This run uses the IHP SG13G2 PDK with a modified .lib file. The gates' delay, capacitance and power values were changed, so the results differ from those of the original IHP SG13G2. The other PDK files (.lef, .gds, wire RC) are unchanged.

$ cat src/rtl/store_buffer_pkg.sv
// Shared definitions for the posted-write store buffer: defaults, size
// encodings, entry layout and the strobe-to-size decoder.
package store_buffer_pkg;

  localparam int SB_DEPTH    = 4;
  localparam int ADDR_W      = 32;
  localparam int WORD_ADDR_W = ADDR_W - 2;
  localparam int STRB_W      = 4;
  localparam int DATA_W      = 32;

  typedef enum logic [1:0] {
    SZ_ILL  = 2'd0,
    SZ_BYTE = 2'd1,
    SZ_HALF = 2'd2,
    SZ_WORD = 2'd3
  } sizeE;

  typedef struct packed {
    logic [WORD_ADDR_W-1:0] wordAddr;
    logic [STRB_W-1:0]      wstrb;
    logic [DATA_W-1:0]      wdata;
  } sbEntryT;

  // Access size follows the number of enabled lanes; 0 or 3 lanes is illegal.
  function automatic sizeE decodeSize(input logic [STRB_W-1:0] strb);
    logic [2:0] ones;
    ones = {2'b0, strb[0]} + {2'b0, strb[1]} + {2'b0, strb[2]} + {2'b0, strb[3]};
    case (ones)
      3'd1:    return SZ_BYTE;
      3'd2:    return SZ_HALF;
      3'd4:    return SZ_WORD;
      default: return SZ_ILL;
    endcase
  endfunction

endpackage

$ cat src/rtl/store_lane_align.sv
// Replicates unaligned store data onto all byte lanes according to the
// access size implied by the strobe; flags illegal strobe patterns.
module store_lane_align
  import store_buffer_pkg::*;
(
  input  logic [STRB_W-1:0] wstrb,
  input  logic [DATA_W-1:0] data,
  output logic [DATA_W-1:0] alignedData,
  output logic              legal
);

  sizeE size;

  assign size = decodeSize(wstrb);

  always_comb begin
    alignedData = data;
    legal       = 1'b1;
    case (size)
      SZ_BYTE: alignedData = {4{data[7:0]}};
      SZ_HALF: alignedData = {2{data[15:0]}};
      SZ_WORD: alignedData = data;
      default: legal = 1'b0;
    endcase
  end

endmodule

$ cat src/rtl/store_buffer.sv
// Posted-write FIFO between the store stage and the data-memory bus, with
// full/empty status and a word-address hazard check for younger loads.
module store_buffer
  import store_buffer_pkg::*;
#(
  parameter int DEPTH = SB_DEPTH
) (
  input  logic        iCLK,
  input  logic        iRST_N,
  input  logic        iRAM_CE,
  input  logic        iRAM_WR,
  input  logic [3:0]  iRAM_WSTRB,
  input  logic [31:0] iRAM_ADDR,
  input  logic [31:0] iRAM_DATA,
  output logic        oFULL,
  output logic        oEMPTY,
  input  logic        iLD_EN,
  input  logic [31:0] iLD_ADDR,
  output logic        oLD_HIT,
  output logic        oBUS_VALID,
  input  logic        iBUS_READY,
  output logic [31:0] oBUS_ADDR,
  output logic [3:0]  oBUS_WSTRB,
  output logic [31:0] oBUS_WDATA
);

  localparam int AW = (DEPTH > 1) ? $clog2(DEPTH) : 1;
  localparam logic [AW:0] CNT_FULL = (AW+1)'(DEPTH);

  logic [AW:0]             count;
  logic [AW-1:0]           wrPtr, rdPtr;
  logic [DEPTH-1:0]        occ, occNext, hitVec;
  logic [WORD_ADDR_W-1:0]  addrMem [DEPTH];
  logic [STRB_W-1:0]       strbMem [DEPTH];
  logic [DATA_W-1:0]       dataMem [DEPTH];
  logic [DATA_W-1:0]       alignedData;
  logic                    legal, push, pop, full, empty;
  sbEntryT                 head;
  logic                    unusedBits;

  store_lane_align uAlign (
    .wstrb      (iRAM_WSTRB),
    .data       (iRAM_DATA),
    .alignedData(alignedData),
    .legal      (legal)
  );

  assign full  = (count == CNT_FULL);
  assign empty = (count == '0);
  assign push  = iRAM_CE & iRAM_WR & legal & ~full;
  assign pop   = ~empty & iBUS_READY;

  // Push and pop never target the same slot: that needs count 0 or DEPTH.
  always_comb begin
    occNext = occ;
    if (pop)  occNext[rdPtr] = 1'b0;
    if (push) occNext[wrPtr] = 1'b1;
  end

  always_ff @(posedge iCLK or negedge iRST_N) begin
    if (!iRST_N) begin
      count <= '0;
      wrPtr <= '0;
      rdPtr <= '0;
      occ   <= '0;
    end else begin
      if (push) wrPtr <= wrPtr + 1'b1;
      if (pop)  rdPtr <= rdPtr + 1'b1;
      case ({push, pop})
        2'b10:   count <= count + 1'b1;
        2'b01:   count <= count - 1'b1;
        default: ;
      endcase
      occ <= occNext;
    end
  end

  // Entry payload is don't-care until occupied, so it carries no reset.
  always_ff @(posedge iCLK) begin
    if (push) begin
      addrMem[wrPtr] <= iRAM_ADDR[31:2];
      strbMem[wrPtr] <= iRAM_WSTRB;
      dataMem[wrPtr] <= alignedData;
    end
  end

  always_comb begin
    head = '0;
    if (!empty) begin
      head.wordAddr = addrMem[rdPtr];
      head.wstrb    = strbMem[rdPtr];
      head.wdata    = dataMem[rdPtr];
    end
  end

  assign oFULL      = full;
  assign oEMPTY     = empty;
  assign oBUS_VALID = ~empty;
  assign oBUS_ADDR  = {head.wordAddr, 2'b00};
  assign oBUS_WSTRB = head.wstrb;
  assign oBUS_WDATA = head.wdata;

  // A popping head still reports a hit; a same-cycle push is not yet occupied.
  for (genvar i = 0; i < DEPTH; i++) begin : gHit
    assign hitVec[i] = occ[i] & (addrMem[i] == iLD_ADDR[31:2]);
  end

  assign oLD_HIT = iLD_EN & (|hitVec);

  assign unusedBits = ^{iRAM_ADDR[1:0], iLD_ADDR[1:0]};

endmodule

$ cat config.mk
export PLATFORM = ihp-sg13g2
export DESIGN_NAME = store_buffer
export DESIGN_NICKNAME = d
export VERILOG_FILES = /design/src/rtl/store_buffer_pkg.sv /design/src/rtl/store_lane_align.sv /design/src/rtl/store_buffer.sv
export SDC_FILE = /design/constraint.sdc
export NUM_CORES = 1
export LEC_CHECK = 0
export BUFFER_PORTS_ARGS = -buffer_cell sg13g2_buf_4
export CORE_UTILIZATION = 28
export DETAILED_ROUTE_END_ITERATION = 10
export LIB_FILES = /design/modified/sg13g2_stdcell_typ_1p20V_25C.lib
export PLACE_DENSITY_LB_ADDON = 0.2
export SETUP_SLACK_MARGIN = 0.4
export SLEW_MARGIN = 30
export SYNTH_ARGS = -nofsm -noshare
export SYNTH_HDL_FRONTEND = slang
export SYNTH_HIERARCHICAL = 1
export SYNTH_SLANG_ARGS = --single-unit
$ cat constraint.sdc
create_clock -name iCLK -period 1.9 [get_ports iCLK]
set_clock_uncertainty 0.05 [all_clocks]
set_input_delay 0.38 -clock iCLK [delete_from_list [all_inputs] [get_ports iCLK]]
set_output_delay 0.38 -clock iCLK [all_outputs]
set_load 0.05 [all_outputs]
$ cat ihp-sg13g2_excerpts/config.mk
# Some lines of ihp-sg13g2/config.mk
# The design's config.mk overrides what is set with ?=.
export DONT_USE_CELLS += \
sg13g2_lgcp_1 \
sg13g2_sighold \
sg13g2_slgcp_1 \
sg13g2_dfrbp_2
export IO_PLACER_V ?= Metal2
export IO_PLACER_H ?= Metal3
export CORE_MARGIN ?= 17.5
export PLACE_DENSITY ?= 0.65
export MIN_ROUTING_LAYER    ?= Metal2
export MAX_ROUTING_LAYER    ?= Metal5
$ cat ihp-sg13g2_excerpts/tech.lef
# Some lines of ihp-sg13g2/lef/sg13g2_tech.lef
LAYER Metal1
  TYPE ROUTING ;
  DIRECTION HORIZONTAL ;
  PITCH 0.42 ;
  WIDTH 0.16 ;
END Metal1
LAYER Metal2
  TYPE ROUTING ;
  DIRECTION VERTICAL ;
  PITCH 0.48 ;
  WIDTH 0.20 ;
END Metal2
LAYER Metal3
  TYPE ROUTING ;
  DIRECTION HORIZONTAL ;
  PITCH 0.42 ;
  WIDTH 0.20 ;
END Metal3
LAYER Metal4
  TYPE ROUTING ;
  DIRECTION VERTICAL ;
  PITCH 0.48 ;
  WIDTH 0.20 ;
END Metal4
LAYER Metal5
  TYPE ROUTING ;
  DIRECTION HORIZONTAL ;
  PITCH 0.42 ;
  WIDTH 0.20 ;
END Metal5
# Some lines of ihp-sg13g2/lef/sg13g2_stdcell.lef
SITE CoreSite
  CLASS CORE ;
  SIZE 0.48 BY 3.78 ;
END CoreSite
$ cat ihp-sg13g2_excerpts/setRC.tcl
# Some lines of ihp-sg13g2/setRC.tcl
# kohm/um and pF/um, for estimates until the routed wires are extracted.
set_layer_rc -layer Metal2 -resistance 2.53519E-03 -capacitance 1.69121E-04
set_layer_rc -layer Metal3 -resistance 1.54329E-03 -capacitance 1.82832E-04
set_layer_rc -layer Metal4 -resistance 6.31424E-04 -capacitance 1.66454E-04
set_layer_rc -layer Metal5 -resistance 6.84051E-04 -capacitance 8.57431E-05
set_wire_rc -signal -resistance 2.07259E-03 -capacitance 1.73072E-04
set_wire_rc -clock -resistance 2.48603E-03 -capacitance 1.44812E-04
$ cat ihp-sg13g2_excerpts/modified/cells.lib
/* modified .lib (not the original values) */
/* Excerpt of the modified library that the flow read. Cells: for some kinds of gate, the type with
   the most instances after synthesis. Some cells of the worst setup path after synthesis are
   included. Some of that path's arcs have their delay table, with only the index points near the
   path's slews and loads. Where several tables fit an arc's edges, the slowest sets its delay;
   tables that set no delay on this path are left out. The other tables are samples, cut to their
   first index points. Other cells, attributes and tables are omitted. */
/* /design/modified/sg13g2_stdcell_typ_1p20V_25C.lib (modified) */
library (sg13g2_stdcell_typ_1p20V_25C) {
  delay_model : table_lookup;
  capacitive_load_unit (1,pf);
  leakage_power_unit : "1pW";
  time_unit : "1ns";
  voltage_unit : "1V";
  input_threshold_pct_fall : 50;
  input_threshold_pct_rise : 50;
  nom_voltage : 1.2;
  output_threshold_pct_fall : 50;
  output_threshold_pct_rise : 50;
  slew_lower_threshold_pct_fall : 20;
  slew_lower_threshold_pct_rise : 20;
  slew_upper_threshold_pct_fall : 80;
  slew_upper_threshold_pct_rise : 80;
  power_lut_template (POWER_7x7ds1) {
    variable_1 : input_transition_time;
    variable_2 : total_output_net_capacitance;
  }
  lu_table_template (TIMING_DELAY_7x7ds1) {
    variable_1 : input_net_transition;
    variable_2 : total_output_net_capacitance;
  }
  power_lut_template (passive_POWER_7x1ds1) {
    variable_1 : input_transition_time;
  }
  cell (sg13g2_a21o_1) {
    area : 12.7008;
    cell_leakage_power : 110.807;
    pin (X) {
      direction : "output";
      function : "((A1*A2)+B1)";
      max_capacitance : 0.3;
    }
    pin (A1) {
      direction : "input";
      capacitance : 0.00233712;
      rise_capacitance : 0.00233058;
      fall_capacitance : 0.00234366;
    }
    pin (A2) {
      direction : "input";
      capacitance : 0.00241431;
      rise_capacitance : 0.0024522;
      fall_capacitance : 0.00237642;
    }
    pin (B1) {
      direction : "input";
      capacitance : 0.0022632;
      rise_capacitance : 0.00231853;
      fall_capacitance : 0.00220789;
    }
  }
  cell (sg13g2_a21oi_2) {
    area : 14.5152;
    pin (Y) {
      direction : "output";
      function : "!((A1*A2)+B1)";
      max_capacitance : 0.6;
      timing () {
        related_pin : "B1";
        timing_sense : negative_unate;
        timing_type : combinational;
        when : "(A1 * !A2)";
        cell_rise (TIMING_DELAY_7x7ds1) {
          index_1 ("0.0186, 0.0966");
          index_2 ("0.001, 0.0468");
          values ( \
            "0.0213056, 0.0939149", \
            "0.0350088, 0.11259" \
          );
        }
      }
    }
    pin (A1) {
      direction : "input";
      capacitance : 0.00499921;
      rise_capacitance : 0.00495197;
      fall_capacitance : 0.00504645;
    }
    pin (A2) {
      direction : "input";
      capacitance : 0.00522904;
      rise_capacitance : 0.00530737;
      fall_capacitance : 0.00515071;
    }
    pin (B1) {
      direction : "input";
      capacitance : 0.00485049;
      rise_capacitance : 0.00497222;
      fall_capacitance : 0.00472876;
    }
  }
  cell (sg13g2_and2_1) {
    area : 9.072;
    cell_leakage_power : 92.1987;
    pin (X) {
      direction : "output";
      function : "(A*B)";
      max_capacitance : 0.3;
      timing () {
        related_pin : "A";
        timing_sense : positive_unate;
        timing_type : combinational;
        cell_rise (TIMING_DELAY_7x7ds1) {
          index_1 ("0.0186, 0.0966, 0.174");
          index_2 ("0.001, 0.0234, 0.039");
          values ( \
            "0.0358006, 0.0729443, 0.0965439", \
            "0.0531831, 0.0908523, 0.114411", \
            "0.0645899, 0.102705, 0.126386" \
          );
        }
      }
    }
    pin (A) {
      direction : "input";
      capacitance : 0.00188149;
      rise_capacitance : 0.00188283;
      fall_capacitance : 0.00188015;
    }
    pin (B) {
      direction : "input";
      capacitance : 0.00187673;
      rise_capacitance : 0.00191623;
      fall_capacitance : 0.00183723;
    }
  }
  cell (sg13g2_buf_1) {
    area : 7.2576;
    cell_leakage_power : 137.896;
    pin (X) {
      direction : "output";
      function : "A";
      max_capacitance : 0.3;
    }
    pin (A) {
      direction : "input";
      capacitance : 0.00235393;
      rise_capacitance : 0.00238444;
      fall_capacitance : 0.00232341;
    }
  }
  cell (sg13g2_buf_16) {
    area : 45.36;
    pin (X) {
      direction : "output";
      function : "A";
      max_capacitance : 4.8;
      timing () {
        related_pin : "A";
        timing_sense : positive_unate;
        timing_type : combinational;
        cell_rise (TIMING_DELAY_7x7ds1) {
          index_1 ("0.0186, 0.0966, 0.174");
          index_2 ("0.001, 0.3744");
          values ( \
            "0.0408578, 0.0948577", \
            "0.0683353, 0.123206", \
            "0.086159, 0.142502" \
          );
        }
      }
    }
    pin (A) {
      direction : "input";
      capacitance : 0.0177319;
      rise_capacitance : 0.0180292;
      fall_capacitance : 0.0174346;
    }
  }
  cell (sg13g2_dfrbpq_1) {
    area : 48.9888;
    cell_leakage_power : 377.782;
    pin (Q) {
      direction : "output";
      function : "IQ";
      max_capacitance : 0.3;
      timing () {
        related_pin : "CLK";
        timing_sense : non_unate;
        timing_type : rising_edge;
        cell_rise (TIMING_DELAY_7x7ds1) {
          index_1 ("0.0186, 0.0966");
          index_2 ("0.001, 0.0234, 0.039");
          values ( \
            "0.135991, 0.192754, 0.230439", \
            "0.168678, 0.225941, 0.263727" \
          );
        }
      }
    }
    pin (CLK) {
      direction : "input";
      capacitance : 0.00210496;
      rise_capacitance : 0.00225671;
      fall_capacitance : 0.00192791;
      internal_power () {
        rise_power (passive_POWER_7x1ds1) {
          index_1 ("0.0186, 0.0966");
          values ( \
            "0.00706995, 0.00682272" \
          );
        }
      }
    }
    pin (D) {
      direction : "input";
      capacitance : 0.00107891;
      rise_capacitance : 0.00107124;
      fall_capacitance : 0.00108659;
    }
    pin (RESET_B) {
      direction : "input";
      capacitance : 0.00386586;
      rise_capacitance : 0.00387341;
      fall_capacitance : 0.00385957;
    }
    ff (IQ,IQN) {
      clear : "RESET_B'";
      clocked_on : "CLK";
      next_state : "D";
    }
  }
  cell (sg13g2_inv_1) {
    area : 5.4432;
    cell_leakage_power : 62.3732;
    pin (Y) {
      direction : "output";
      function : "!(A)";
      max_capacitance : 0.3;
      timing () {
        related_pin : "A";
        timing_sense : negative_unate;
        timing_type : combinational;
        cell_rise (TIMING_DELAY_7x7ds1) {
          index_1 ("0.0186, 0.0966, 0.174");
          index_2 ("0.001, 0.0234");
          values ( \
            "0.0115162, 0.0475423", \
            "0.0223067, 0.0713322", \
            "0.0276972, 0.0901768" \
          );
        }
      }
    }
    pin (A) {
      direction : "input";
      capacitance : 0.00206456;
      rise_capacitance : 0.00210182;
      fall_capacitance : 0.00202731;
    }
  }
  cell (sg13g2_mux2_1) {
    area : 18.144;
    cell_leakage_power : 236.485;
    pin (X) {
      direction : "output";
      function : "(!S*A0)+(S*A1)";
      max_capacitance : 0.3;
      timing () {
        related_pin : "A1";
        timing_sense : positive_unate;
        timing_type : combinational;
        cell_rise (TIMING_DELAY_7x7ds1) {
          index_1 ("0.0186, 0.0966");
          index_2 ("0.001, 0.0234");
          values ( \
            "0.0591818, 0.117746", \
            "0.085504, 0.145377" \
          );
        }
      }
      internal_power () {
        related_pin : "S";
        rise_power (POWER_7x7ds1) {
          index_1 ("0.0186, 0.0966");
          index_2 ("0.001, 0.0234");
          values ( \
            "0.00907677, 0.00945737", \
            "0.00898543, 0.00934673" \
          );
        }
      }
    }
    pin (A0) {
      direction : "input";
      capacitance : 0.00225225;
      rise_capacitance : 0.00228664;
      fall_capacitance : 0.00221784;
    }
    pin (A1) {
      direction : "input";
      capacitance : 0.00233653;
      rise_capacitance : 0.00237079;
      fall_capacitance : 0.00230228;
    }
    pin (S) {
      direction : "input";
      capacitance : 0.00409075;
      rise_capacitance : 0.00412824;
      fall_capacitance : 0.00405326;
    }
  }
  cell (sg13g2_nand2_1) {
    area : 7.2576;
    pin (Y) {
      direction : "output";
      function : "!(A*B)";
      max_capacitance : 0.3;
      timing () {
        related_pin : "B";
        timing_sense : negative_unate;
        timing_type : combinational;
        cell_fall (TIMING_DELAY_7x7ds1) {
          index_1 ("0.0186, 0.0966");
          index_2 ("0.001, 0.0234");
          values ( \
            "0.0333079, 0.121766", \
            "0.0567097, 0.156807" \
          );
        }
      }
    }
    pin (A) {
      direction : "input";
      capacitance : 0.00265506;
      rise_capacitance : 0.00269343;
      fall_capacitance : 0.00261668;
    }
    pin (B) {
      direction : "input";
      capacitance : 0.00273987;
      rise_capacitance : 0.00284835;
      fall_capacitance : 0.00263138;
    }
  }
  cell (sg13g2_nand4_1) {
    area : 10.8864;
    cell_leakage_power : 79.6675;
    pin (Y) {
      direction : "output";
      function : "!(A*B*C*D)";
      max_capacitance : 0.3;
    }
    pin (A) {
      direction : "input";
      capacitance : 0.00264135;
      rise_capacitance : 0.00267027;
      fall_capacitance : 0.00261241;
    }
    pin (B) {
      direction : "input";
      capacitance : 0.00276951;
      rise_capacitance : 0.00285842;
      fall_capacitance : 0.00268059;
    }
    pin (C) {
      direction : "input";
      capacitance : 0.00278674;
      rise_capacitance : 0.00288735;
      fall_capacitance : 0.00268614;
    }
    pin (D) {
      direction : "input";
      capacitance : 0.00275939;
      rise_capacitance : 0.00287157;
      fall_capacitance : 0.00264723;
    }
  }
  cell (sg13g2_nor2b_2) {
    area : 12.7008;
    pin (Y) {
      direction : "output";
      function : "!(A+!B_N)";
      max_capacitance : 0.6;
      timing () {
        related_pin : "B_N";
        timing_sense : positive_unate;
        timing_type : combinational;
        cell_rise (TIMING_DELAY_7x7ds1) {
          index_1 ("0.0186, 0.0966");
          index_2 ("0.001, 0.0468");
          values ( \
            "0.0502767, 0.136948", \
            "0.0746138, 0.161361" \
          );
        }
      }
    }
    pin (A) {
      direction : "input";
      capacitance : 0.00595523;
      rise_capacitance : 0.00611938;
      fall_capacitance : 0.0057911;
    }
    pin (B_N) {
      direction : "input";
      capacitance : 0.00281449;
      rise_capacitance : 0.00286127;
      fall_capacitance : 0.00276772;
    }
  }
  cell (sg13g2_nor4_1) {
    area : 10.8864;
    cell_leakage_power : 90.7832;
    pin (Y) {
      direction : "output";
      function : "!(A+B+C+D)";
      max_capacitance : 0.3;
    }
    pin (A) {
      direction : "input";
      capacitance : 0.00313609;
      rise_capacitance : 0.00310002;
      fall_capacitance : 0.00317214;
    }
    pin (B) {
      direction : "input";
      capacitance : 0.00315315;
      rise_capacitance : 0.00314356;
      fall_capacitance : 0.00316273;
    }
    pin (C) {
      direction : "input";
      capacitance : 0.00312095;
      rise_capacitance : 0.00313548;
      fall_capacitance : 0.0031064;
    }
    pin (D) {
      direction : "input";
      capacitance : 0.00297422;
      rise_capacitance : 0.00307068;
      fall_capacitance : 0.00287777;
    }
  }
  cell (sg13g2_o21ai_1) {
    area : 9.072;
    cell_leakage_power : 140.57;
    pin (Y) {
      direction : "output";
      function : "!((A1+A2)*B1)";
      max_capacitance : 0.3;
      timing () {
        related_pin : "B1";
        timing_sense : negative_unate;
        timing_type : combinational;
        when : "(!A1 * A2)";
        cell_rise (TIMING_DELAY_7x7ds1) {
          index_1 ("0.0186, 0.0966");
          index_2 ("0.001, 0.0234");
          values ( \
            "0.0217554, 0.0862063", \
            "0.0414934, 0.122222" \
          );
        }
      }
    }
    pin (A1) {
      direction : "input";
      capacitance : 0.00357384;
      rise_capacitance : 0.00367203;
      fall_capacitance : 0.00347566;
    }
    pin (A2) {
      direction : "input";
      capacitance : 0.00354104;
      rise_capacitance : 0.00373919;
      fall_capacitance : 0.00334288;
    }
    pin (B1) {
      direction : "input";
      capacitance : 0.00340221;
      rise_capacitance : 0.0034976;
      fall_capacitance : 0.00330682;
    }
  }
  cell (sg13g2_or2_1) {
    area : 9.072;
    cell_leakage_power : 120.64;
    pin (X) {
      direction : "output";
      function : "(A+B)";
      max_capacitance : 0.3;
      timing () {
        related_pin : "A";
        timing_sense : positive_unate;
        timing_type : combinational;
        cell_rise (TIMING_DELAY_7x7ds1) {
          index_1 ("0.0186, 0.0966, 0.174");
          index_2 ("0.001, 0.0234");
          values ( \
            "0.030438, 0.0660641", \
            "0.0505064, 0.0864151", \
            "0.0634484, 0.0998266" \
          );
        }
      }
    }
    pin (A) {
      direction : "input";
      capacitance : 0.00227125;
      rise_capacitance : 0.00226256;
      fall_capacitance : 0.00227993;
    }
    pin (B) {
      direction : "input";
      capacitance : 0.00211335;
      rise_capacitance : 0.00216104;
      fall_capacitance : 0.00206565;
    }
  }
  cell (sg13g2_tiehi) {
    area : 7.2576;
    cell_leakage_power : 83.0345;
    pin (L_HI) {
      direction : "output";
      function : "1";
    }
  }
  cell (sg13g2_xnor2_1) {
    area : 14.5152;
    cell_leakage_power : 161.657;
    pin (Y) {
      direction : "output";
      function : "!(A^B)";
      max_capacitance : 0.3;
      timing () {
        related_pin : "A";
        timing_sense : non_unate;
        timing_type : combinational;
        cell_rise (TIMING_DELAY_7x7ds1) {
          index_1 ("0.0186, 0.0966");
          index_2 ("0.001, 0.0234, 0.039");
          values ( \
            "0.0359014, 0.123034, 0.182389", \
            "0.0540789, 0.144265, 0.20386" \
          );
        }
      }
      internal_power () {
        related_pin : "B";
        rise_power (POWER_7x7ds1) {
          index_1 ("0.0186, 0.0966");
          index_2 ("0.001, 0.0234");
          values ( \
            "0.00564781, 0.00562434", \
            "0.0054084, 0.00552034" \
          );
        }
      }
    }
    pin (A) {
      direction : "input";
      capacitance : 0.00500339;
      rise_capacitance : 0.00503293;
      fall_capacitance : 0.00497385;
    }
    pin (B) {
      direction : "input";
      capacitance : 0.0045286;
      rise_capacitance : 0.00454755;
      fall_capacitance : 0.00450964;
    }
  }
}
(results with the modified .lib)
The excerpt's cells in the synthesized netlist
{ "synth_cell_usage": {"columns": ["cell", "count", "total_area_um2"], "rows": [
  ["dfrbpq_1", 275, 13471.9],
  ["mux2_1", 274, 4971.5],
  ["xnor2_1", 126, 1828.9],
  ["and2_1", 70, 635.0],
  ["o21ai_1", 29, 263.1],
  ["nand4_1", 28, 304.8],
  ["buf_1", 27, 196.0],
  ["inv_1", 13, 70.8],
  ["buf_16", 11, 499.0],
  ["a21o_1", 11, 139.7],
  ["nor4_1", 8, 87.1],
  ["nand2_1", 5, 36.3],
  ["a21oi_2", 3, 43.5],
  ["nor2b_2", 3, 38.1],
  ["or2_1", 2, 18.1],
  ["tiehi", 1, 7.3],
  ["types not in the excerpt (19)", 143, 3523.5],
  ["total", 1029, 26134.5]
]} }

Slew, load and delay along the worst setup path after synthesis
Ideal clock, no wire load.
{ "synth_launch": {"path_kind": "input to register", "input_arrival_ns": 0.3800} }
{ "synth_arcs": {"columns": ["cell", "pins", "edge_in_out", "input_transition_ns", "fanout", "load_cap_pF", "arc_delay_ns", "out_arrival_ns"], "rows": [
  ["xnor2_1", "A to Y", "fall to rise", 0.0000, 3, 0.0108, 0.0694, 0.4494],
  ["mux2_1", "A1 to X", "rise to rise", 0.0773, 1, 0.0028, 0.0839, 0.5333],
  ["nand2_1", "B to Y", "rise to fall", 0.0269, 1, 0.0033, 0.0450, 0.5783],
  ["o21ai_1", "B1 to Y", "fall to rise", 0.0302, 1, 0.0028, 0.0302, 0.6086],
  ["nand3_1", "C to Y", "rise to fall", 0.0552, 1, 0.0047, 0.0876, 0.6962],
  ["a21oi_2", "B1 to Y", "fall to rise", 0.0623, 1, 0.0091, 0.0422, 0.7384],
  ["buf_8", "A to X", "rise to rise", 0.0369, 9, 0.0305, 0.0557, 0.7941],
  ["nor2b_2", "B_N to Y", "rise to rise", 0.0215, 2, 0.0083, 0.0651, 0.8592],
  ["nor2b_2", "B_N to Y", "rise to rise", 0.0375, 1, 0.0091, 0.0714, 0.9306],
  ["buf_8", "A to X", "rise to rise", 0.0399, 4, 0.0452, 0.0610, 0.9916],
  ["buf_16", "A to X", "rise to rise", 0.0267, 10, 0.0830, 0.0556, 1.0472],
  ["buf_16", "A to X", "rise to rise", 0.0253, 10, 0.0413, 0.0491, 1.0963],
  ["mux2_1", "S to X", "rise to fall", 0.0179, 1, 0.0011, 0.1108, 1.2071]
]} }
{ "synth_path_end": {"arrival_time_ns": 1.2071, "required_time_ns": 1.7461, "setup_slack_ns": 0.5390} }

(results with the modified .lib)
==> summary.md <==
| Metric | Value |
|---|---|
| Clk pwr share | 0.201 |
| CTS Buffer Depth | 3 |
| FF+latch area | roughly 13000 µm² |
| Worst-path clk slew | around 0.020 ns |
| Top cells by area, synth | dfrbpq_1, mux2_1, mux4_1 |
| DP Wirelength | around 48000 µm |
| Startpoint types | input pin |
| Top post-synthesis cells by count | dfrbpq_1, mux2_1, xnor2_1, and2_1, mux4_1 |
| Fin crit share | 0.778 |
| Nets | 1653 |
| Wirelength per Cell | about 38 µm |
| Crit Path Max Fanout | 4 |
| Design area | between 30000 and 40000 µm² |
| Sequential area share after synthesis | 0.515 |
| Final Slew Violations | 0 |
| Layout area overhead | 25.5% |
| Layout cell share with drive strength beyond 1 | 0.202 |
| Cts hold-fix bufs | 0 |
| Die width | roughly 340 µm |
| WL Metal3 | 27400 µm |
| Syn_area_per_cell | roughly 25 µm² |
| Sw frac | 0.344 |
| WP data arrival | around 1.1 ns |
| Drt initial violations | 378 |
| Worst-Skew Late Latency | roughly 0.19 ns |
| # rows | 80 |
| Fraction of the mapped netlist area in simple logic gates | 0.0553 |
| First-pass GRT wire length | around 86000 µm |
| RSZ-0062 raised after global routing | true |
| Slew headroom | 0.885 |
| Wire length on Metal4 | ~340 µm |
| Vias in the first global route | ~10000 |
| Yosys reg bits | about 280 |
| CTS Buf Count | 44 |
| Number of max-cap violations | 0 |
| Placed cell area | between 30000 and 40000 µm² |
| Core Region | approximately 90000 µm² |
| Largest family of logic cells by synthesized area | multiplexers |
| Placed cells | approximately 1500 |
| Seq pwr share | 0.372 |
| Total I/O pin count | between 150 and 200 |
| Top-count cell post-synth | dfrbpq_1 |
| Status | completed |
| Die Y | between 300 and 400 µm |
| Crit Path Category | in2out |
| Final setup violation count | 0 |
| Compound-gate portion of the synthesized area | 0.0197 |
| Non-Filler Instances | approximately 1600 |
| Int Pwr | 15300 µW |
| Starting density of the core | 0.284 |
| Vias post-DR | 8972 |
| H-tree levels | 3 |
| Area occupied by multi-input gates | between 10000 and 15000 µm² |
| Final core occ | 0.356 |
| Largest net degree at the start of global routing | 9 |
| Combinational power share | 0.427 |
| Reg2reg setup slack | around 0.96 ns |
| Final Critical Period | roughly 1.5 ns |
| Pwr Total | 23300 µW |
| TritonRoute pass-1 iters | 4 |
| GPL Wtd Cong | around 0.53 |
| DRC Markers | 0 |
| Number of unique standard cell types used by synthesis | 35 |
| Die area | 116000 µm² |
| XOR/XNOR Fraction of Synth Area | 0.0711 |
| Post-route ant nets | 0 |
| Post-synthesis mux area share | 0.286 |
| Yosys top cell area share | 0.515 |
| Sink Count | approximately 280 |
| GRT overflow | 0 |
| Yosys warns | 4 |
| Final WL | 59700 µm |
| PwrDens | just over 700 nW/µm² |
| CTS tree | built |
| Setup crit end kind | primary output |
| Switching power | roughly 8000 µW |
| HP Class | reg2reg |
| Cell area after synthesis | between 20000 and 30000 µm² |
| Worst VDD drop | approximately 11 mV |
| Tapcells | 0 |
| Hold Vio Cnt, Final | 0 |
| Vias per cell | between 5 and 6 |
| Metal2 WL | approximately 32000 µm |
| Main synth FF type | dfrbpq_1 |
| Max-fanout violation count | 0 |
| Synthesized instance count | approximately 1000 |
| Slew @ Worst Pin | ~0.29 ns |
| Required time of the critical path | about 1.5 ns |
| Leak | around 5.5 µW |
| IO Port Bufs | around 170 |
| Total track usage | 0.0675 |
| Max Clock Freq | just under 700 MHz |
| Root buffer cell | buf_16 |
| Diode count | 0 |
| Setup TNS | 0 ns |
| Initial antenna violation count | 0 |
| Cell taking the most area after synthesis | dfrbpq_1 |
| # fillers | around 5700 |
[power by group through the flow]
| stage | clock network [µW] | logic (µW) | registers, µW |
|---|---|---|---|
| finish | 4690 | 9930 | 8650 |
| floorplan | 0 | 7040 | 8190 |
| CTS | 4760 | 10100 | 8690 |
| detailed placement | 0 | 9990 | 8730 |
| global route | 4990 | 10700 | 8920 |
| global placement | 0 | 9990 | 8680 |
[critical path, cell delays in order]
cell,delay (ns)
buf_4,0.06
xnor2_1,0.15
nand4_1,0.16
nor4_1,0.12
a22oi_1,0.06
a21oi_2,0.05
buf_8,0.06
[layout make-up]
type	count	share of cell area
Sequential cell	275	0.411
Multi-Input combinational cell	667	0.347
Timing Repair Buffer	280	0.113
Clock buffer	50	0.0685
Tie cell	266	0.0589
Inverter	13	0.00221
[logic make-up after synthesis]
logic type	after synthesis
AO/OA/AOI/OAI	50
XOR/XNOR	128
buffers and inverters	85
flip-flops	275
multiplexers	340
other	2
AND/OR/NAND/NOR	149
[stage by stage]
step	hold WS, ns	setup slack (ns)
final	0.188	0.422
after global placement	0.184	0.166
after floorplan	0.165	0.539
after detailed placement	0.185	0.147
after CTS	0.189	0.400
after global routing	0.199	0.369
[flip-flops by register name (all words and copies together), names as in the netlist]
signal	cells
dataMem	128
addrMem	120
strbMem	16
occ	4
count	3
rdPtr	2
wrPtr	2
[metal layers]
layer   global-route usage  up-vias  share of wire
Metal5                   0        -              0
Metal4            0.000474        0         0.0057
Metal3               0.111       57           0.46
Metal2               0.163     4126           0.53
Metal1                   -     4789              -
[worst paths after layout]
check | start | end | cells after the start
min | occ[0] | occ[0] | 1
max reg2reg | count[0] | addrMem[2][17] | 8
max in group asynchronous | iRST_N | occ[1] | 2
min in group asynchronous | iRST_N | count[1] | 1
max | iLD_ADDR[4] | oLD_HIT | 7
min reg2reg | occ[0] | occ[0] | 1
[cells in the final DEF (no fill, tap or decap), types with 39 or more instances in the layout]
cell type	count
buf_2	39
dfrbpq_1	269
mux4_1	66
xnor2_1	126
buf_4	183
and2_1	70
buf_1	43
mux2_1	274
buf_16	50
tiehi	264
[timing repair]
action / CTS / global route
resized for setup: 19 / 27
pin swaps: 6 / 16
setup buffers: 6 / 3
endpoints found under the setup margin: 76 / 254
Power figures use the tool's default switching activity.
